$ cat src/rtl/store_result_monitor.sv
// ----------------------------------------------------------------------------
// store_result_monitor
//
// Watches the core's data-memory write port and delivers a pass/fail verdict
// for a self-checking program. Stores must hit an ordered table of expected
// (address, data) pairs. Stores into a scratch window are tolerated, and any
// other store is a failure. An ecall/ebreak before the table completes, or a
// watchdog expiry, is also a failure.
//
// Ports
//   clk, rst              clock; synchronous active-high reset
//   en                    arm (IDLE->RUN); dropping it in RUN aborts to IDLE
//   mem_write             store strobe
//   data_addr, write_data store address / data
//   ecall, ebreak         core trap indications
//   exp_addr, exp_data    packed expected table, entry i at [i*W +: W]
//   pass, fail, done      sticky verdict (done = pass | fail)
//   fail_code             0 none, 1 bad store, 2 ecall, 3 ebreak, 4 timeout
//   match_idx             number of table entries matched so far
//   write_count           stores seen in RUN (saturating)
//   cycle_count           cycles spent in RUN (saturating)
//   last_addr, last_data  most recent store seen in RUN
// ----------------------------------------------------------------------------
module store_result_monitor #(
   parameter int unsigned ADDR_W         = 32,
   parameter int unsigned DATA_W         = 32,
   parameter int unsigned NUM_CHECKS     = 1,
   parameter logic [ADDR_W-1:0] IGN_LO   = 96,
   parameter logic [ADDR_W-1:0] IGN_HI   = 96,
   parameter int unsigned TIMEOUT_CYCLES = 10000,
   parameter int unsigned CNT_W          = 32,
   localparam int unsigned IDX_W         = $clog2(NUM_CHECKS + 1)
) (
   input  logic                           clk,
   input  logic                           rst,
   input  logic                           en,
   input  logic                           mem_write,
   input  logic [ADDR_W-1:0]              data_addr,
   input  logic [DATA_W-1:0]              write_data,
   input  logic                           ecall,
   input  logic                           ebreak,
   input  logic [NUM_CHECKS*ADDR_W-1:0]   exp_addr,
   input  logic [NUM_CHECKS*DATA_W-1:0]   exp_data,
   output logic                           pass,
   output logic                           fail,
   output logic                           done,
   output logic [2:0]                     fail_code,
   output logic [IDX_W-1:0]               match_idx,
   output logic [CNT_W-1:0]               write_count,
   output logic [CNT_W-1:0]               cycle_count,
   output logic [ADDR_W-1:0]              last_addr,
   output logic [DATA_W-1:0]              last_data
);

   typedef enum logic [1:0] {
      IDLE   = 2'd0,
      RUN    = 2'd1,
      PASS_S = 2'd2,
      FAIL_S = 2'd3
   } state_t;

   localparam logic [2:0] CODE_STORE   = 3'd1;
   localparam logic [2:0] CODE_ECALL   = 3'd2;
   localparam logic [2:0] CODE_EBREAK  = 3'd3;
   localparam logic [2:0] CODE_TIMEOUT = 3'd4;

   // Last RUN cycle index before the watchdog fires; unused when disabled.
   localparam logic [CNT_W-1:0] TO_LIM =
      CNT_W'((TIMEOUT_CYCLES == 0) ? 0 : TIMEOUT_CYCLES - 1);

   state_t state;

   // Counters stick at all-ones instead of wrapping.
   function automatic logic [CNT_W-1:0] sat_inc(input logic [CNT_W-1:0] v);
      return (&v) ? v : v + CNT_W'(1);
   endfunction

   logic [ADDR_W-1:0] cur_addr;
   logic [DATA_W-1:0] cur_data;
   logic              hit;
   logic              last_hit;
   logic              in_win;
   logic              bad_store;
   logic              to_hit;

   // Select the table entry currently awaited. match_idx never reaches
   // NUM_CHECKS while in RUN, so the zero default is never consumed there.
   always_comb begin
      cur_addr = '0;
      cur_data = '0;
      for (int i = 0; i < NUM_CHECKS; i++) begin
         if (match_idx == IDX_W'(i)) begin
            cur_addr = exp_addr[i*ADDR_W +: ADDR_W];
            cur_data = exp_data[i*DATA_W +: DATA_W];
         end
      end
   end

   // A table hit wins over the scratch window, so an expected store that
   // happens to fall inside the window still advances the match pointer.
   assign hit       = mem_write && (data_addr == cur_addr) && (write_data == cur_data);
   assign last_hit  = hit && (match_idx == IDX_W'(NUM_CHECKS - 1));
   assign in_win    = (data_addr >= IGN_LO) && (data_addr <= IGN_HI);
   assign bad_store = mem_write && !hit && !in_win;
   assign to_hit    = (TIMEOUT_CYCLES != 0) && (cycle_count == TO_LIM);

   always_ff @(posedge clk) begin
      if (rst) begin
         state       <= IDLE;
         pass        <= 1'b0;
         fail        <= 1'b0;
         done        <= 1'b0;
         fail_code   <= 3'd0;
         match_idx   <= '0;
         write_count <= '0;
         cycle_count <= '0;
         last_addr   <= '0;
         last_data   <= '0;
      end else begin
         case (state)
            IDLE: begin
               if (en) begin
                  state       <= RUN;
                  match_idx   <= '0;
                  write_count <= '0;
                  cycle_count <= '0;
                  last_addr   <= '0;
                  last_data   <= '0;
               end
            end

            RUN: begin
               if (!en) begin
                  // Abort: counters and last_* keep their values for inspection.
                  state <= IDLE;
               end else begin
                  if (mem_write) begin
                     write_count <= sat_inc(write_count);
                     last_addr   <= data_addr;
                     last_data   <= write_data;
                  end
                  if (hit) begin
                     match_idx <= match_idx + IDX_W'(1);
                  end

                  // Completion beats every failure source in the same cycle;
                  // a bad store beats a trap or timeout.
                  if (last_hit) begin
                     state <= PASS_S;
                     pass  <= 1'b1;
                     done  <= 1'b1;
                  end else if (bad_store) begin
                     state     <= FAIL_S;
                     fail      <= 1'b1;
                     done      <= 1'b1;
                     fail_code <= CODE_STORE;
                  end else if (ecall) begin
                     state     <= FAIL_S;
                     fail      <= 1'b1;
                     done      <= 1'b1;
                     fail_code <= CODE_ECALL;
                  end else if (ebreak) begin
                     state     <= FAIL_S;
                     fail      <= 1'b1;
                     done      <= 1'b1;
                     fail_code <= CODE_EBREAK;
                  end else if (to_hit) begin
                     state     <= FAIL_S;
                     fail      <= 1'b1;
                     done      <= 1'b1;
                     fail_code <= CODE_TIMEOUT;
                  end else begin
                     cycle_count <= sat_inc(cycle_count);
                  end
               end
            end

            // PASS_S / FAIL_S are terminal: everything frozen until rst.
            default: begin
            end
         endcase
      end
   end

endmodule

$ cat config.mk
export PLATFORM = asap7
export DESIGN_NAME = store_result_monitor
export DESIGN_NICKNAME = d
export VERILOG_FILES = /design/src/rtl/store_result_monitor.sv
export SDC_FILE = /design/constraint.sdc
export NUM_CORES = 1
export LEC_CHECK = 0
export BUFFER_PORTS_ARGS = -buffer_cell BUFx3_ASAP7_75t_R
export CAP_MARGIN = 15
export CORE_ASPECT_RATIO = 0.75
export CORE_MARGIN = 2
export CORE_UTILIZATION = 35
export CORNER = TC
export DETAILED_ROUTE_END_ITERATION = 6
export GPL_TIMING_DRIVEN = 0
export PLACE_DENSITY = 0.58
export SYNTH_ARGS = -nofsm -noshare
export SYNTH_HDL_FRONTEND = slang
export SYNTH_SLANG_ARGS = --single-unit
$ cat constraint.sdc
# times in ps, capacitances in fF
create_clock -name clk -period 590 [get_ports clk]
set_clock_uncertainty 5 [all_clocks]
set_input_delay 29.5 -clock clk [delete_from_list [all_inputs] [get_ports clk]]
set_output_delay 29.5 -clock clk [all_outputs]
set_load 2 [all_outputs]
==> results.ini <==
[logic_synthesis]
ys_top_cells_by_area = DFFHQNx1 32%, INVx1 7.7%, AND2x2 7.3%, AND3x1 6.8%, AO21x1 5.7%
syn_area_um2 = 124.8
yosysMostFrequentCell = INVx1
synthFlopType = DFFHQNx1
syn-num-nets = 1228
syn_avg_cell_area_um2 = 0.1141
synth.distinct_cells = 35
synthCells = 1094
synth_common_cells = 220 x INVx1, 137 x DFFHQNx1, 104 x AND2x2
synthArstFlopShare_pct = 0
ys_seq_area_share_pct = 32.01
ys_ff_latch = 137
yosysWarnings = 1
synth_area_leader_cell = DFFHQNx1
synth.top_cell.area_share_pct = 32.01

[die]
ios = 269
num_rows = 59
die_w_um = 25.80
start_util_pct = 36.09
core_area_um2 = 345.8
die_area_um2 = 525.1
die_h_um = 20.35

[critical_path]
crit_slowest_cell = DFFHQNx1
slowest_delay_ps = 68
cp_cell_sequence = OR4x1, OR4x1, OR5x1, OR5x1, OR4x1, OA21x2, BUFx3, AOI21x1, BUFx3, OA222x2
crit_fanout = 10
cp.required_ps = 649
worst-setup-path-type = flip-flop to flip-flop
startpoint_type = flip-flop
cpMostUsedCell = OR4x1
cp.arrival_ps = 635
setup.worst_path.end_class = flip-flop

[drt]
drt-initial-drc-count = 219
wl_m3_um = 1713
top_layer = M5
m2_length_um = 1766
drt_wl_total_um = 4448
routedWlPerCell_um = 2.808
dr.pass1.iters = 4
ant_nets = 0
routed-wl-m4_um = 520
drc = 0
vias = 11630
vias_per_cell = 7.345

[cts]
h-tree-depth = 4
cts_tree = done
cts_made_buffers = 17
worstSkewPairLatency_ps = 80
clock_path_buffers = 2
cts_resized = 0
cts.sinks = 137
post-cts-setup-buffer-count = 0
cts-root-buf = BUFx8
clk_pin_slew_worst_paths_ps = 13

[cells_and_area]
utilization_pct = 47.64
fin_nets = 1587
area_growth_pct = 32.01
n_antenna_cell = 0
drive_gt1_share_pct = 45.77
stdcell_area_um2 = 164.7
fin_cells = 1584

[global_route]
grt_pass1_wl_um = 6325
grt_max_degree = 17
track_usage_pct = 9.878
grt-ovfl-total = 0
grt_pass1_vias = 10570

[outcome]
status = finished clean

[place]
place_congestion = 0.5855
port_buffers = 268
hpwl_um = 3636
pre_cts_ws_ps = 20.82
post_dp_cell_area_um2 = 151.7
dp.cells = 1480

[sta]
slew_headroom_pct = 72.09
maxClockFrequency_mhz = 1736
setup_viol = 0
hold_viol_final = 0
setup_ws_ps = 14.09
slew_viol_final = 0
fin_crit_sh_pct = 97.61
tightest_slew_ps = 89.30
rsz0062_at_grt = no
setup-tns-final_ps = 0
min_period_ps = 575.9

[power]
ir_worst_vdd_mv = 3.181
powerDensity_nw_per_um2 = 4908
p_leak_uw = 0.1715

[min_path]
min_path_type = input pin to flip-flop

[run]
maxCapViolCount = 0

area by class of cell:
cell class | instances | area (µm²)
Sequential cell | 137 | 39.95
Clock buffer | 22 | 6.707
Multi-Input combinational cell | 680 | 70.99
Tap cell | 118 | 3.441
Buffer | 57 | 4.228
Fill cell | 1914 | 181.1
Inverter | 220 | 9.623
Clock inverter | 10 | 1.108
Timing Repair Buffer | 340 | 28.69
registers in the layout (all words and copies together), names as in the netlist:
register     flops
match_idx        1
last_data       32
done             1
last_addr       32
cycle_count     32
pass             1
state            2
fail_code        3
write_count     32
fail             1
worst max-delay path, delay by kind of cell (launching register included):
kind | cells | cell delay, ps
simple gates | 5 | 304
compound gates | 3 | 104
buf+inv | 2 | 68
flops | 1 | 68
per-layer routing:
layer	global-route usage (%)	up-vias
M4	4.584	244
M3	16.13	777
M2	22.55	6178
M7	0	-
M6	0	0
M1	-	4435
M5	5.923	0
layout by cell type, fill, tap and decap left out, types with 40 or more instances in the layout:
| cell type | Yosys | final |
|---|---|---|
| INVx1 | 220 | 220 |
| BUFx2 | 52 | 124 |
| AND2x2 | 104 | 104 |
| OR2x2 | 40 | 40 |
| AO21x1 | 82 | 82 |
| OR3x1 | 40 | 40 |
| BUFx3 | 5 | 273 |
| AND3x1 | 97 | 97 |
| NAND2x1 | 41 | 41 |
| DFFHQNx1 | 137 | 137 |
cell families after synthesis:
logic type	synth area share, %
flip-flops	32.01
AND/OR/NAND/NOR	31.74
buffers and inverters	11.10
XOR/XNOR	3.084
AO/OA/AOI/OAI	22.06
what timing repair did:
| action | 4_1_cts | 5_1_grt |
|---|---|---|
| setup endpoints to repair | 0 | 0 |
| hold endpoints to repair | 73 | 0 |
| hold buffers | 72 | 0 |
per-stage QoR:
stage	power, µW	hold slack, ps
finish	808.5	3.431
global route	828.3	0.8390
CTS	812.8	0.1756
detailed placement	414.7	49.07
global placement	414.3	48.56
floorplan	365.5	39.80
final timing paths:
path,startpoint,end,slack (ps),cells after the start
max,cycle_count[1]$_SDFFE_PP0P_,cycle_count[21]$_SDFFE_PP0P_,14,10
min,write_data[7],last_data[7]$_SDFFE_PP0P_,3,4
max reg2reg,cycle_count[1]$_SDFFE_PP0P_,cycle_count[21]$_SDFFE_PP0P_,14,10
min reg2reg,done$_SDFFE_PP0P_,done$_SDFFE_PP0P_,49,1
power by group:
part           switching [µW]  total [µW]  leakage [µW]  internal, µW
clock network             142         393        0.0117           251
registers                1.57         285        0.0300           284
logic                    65.5         131         0.130          64.9
Note: power is estimated with default switching activity, not from simulation.
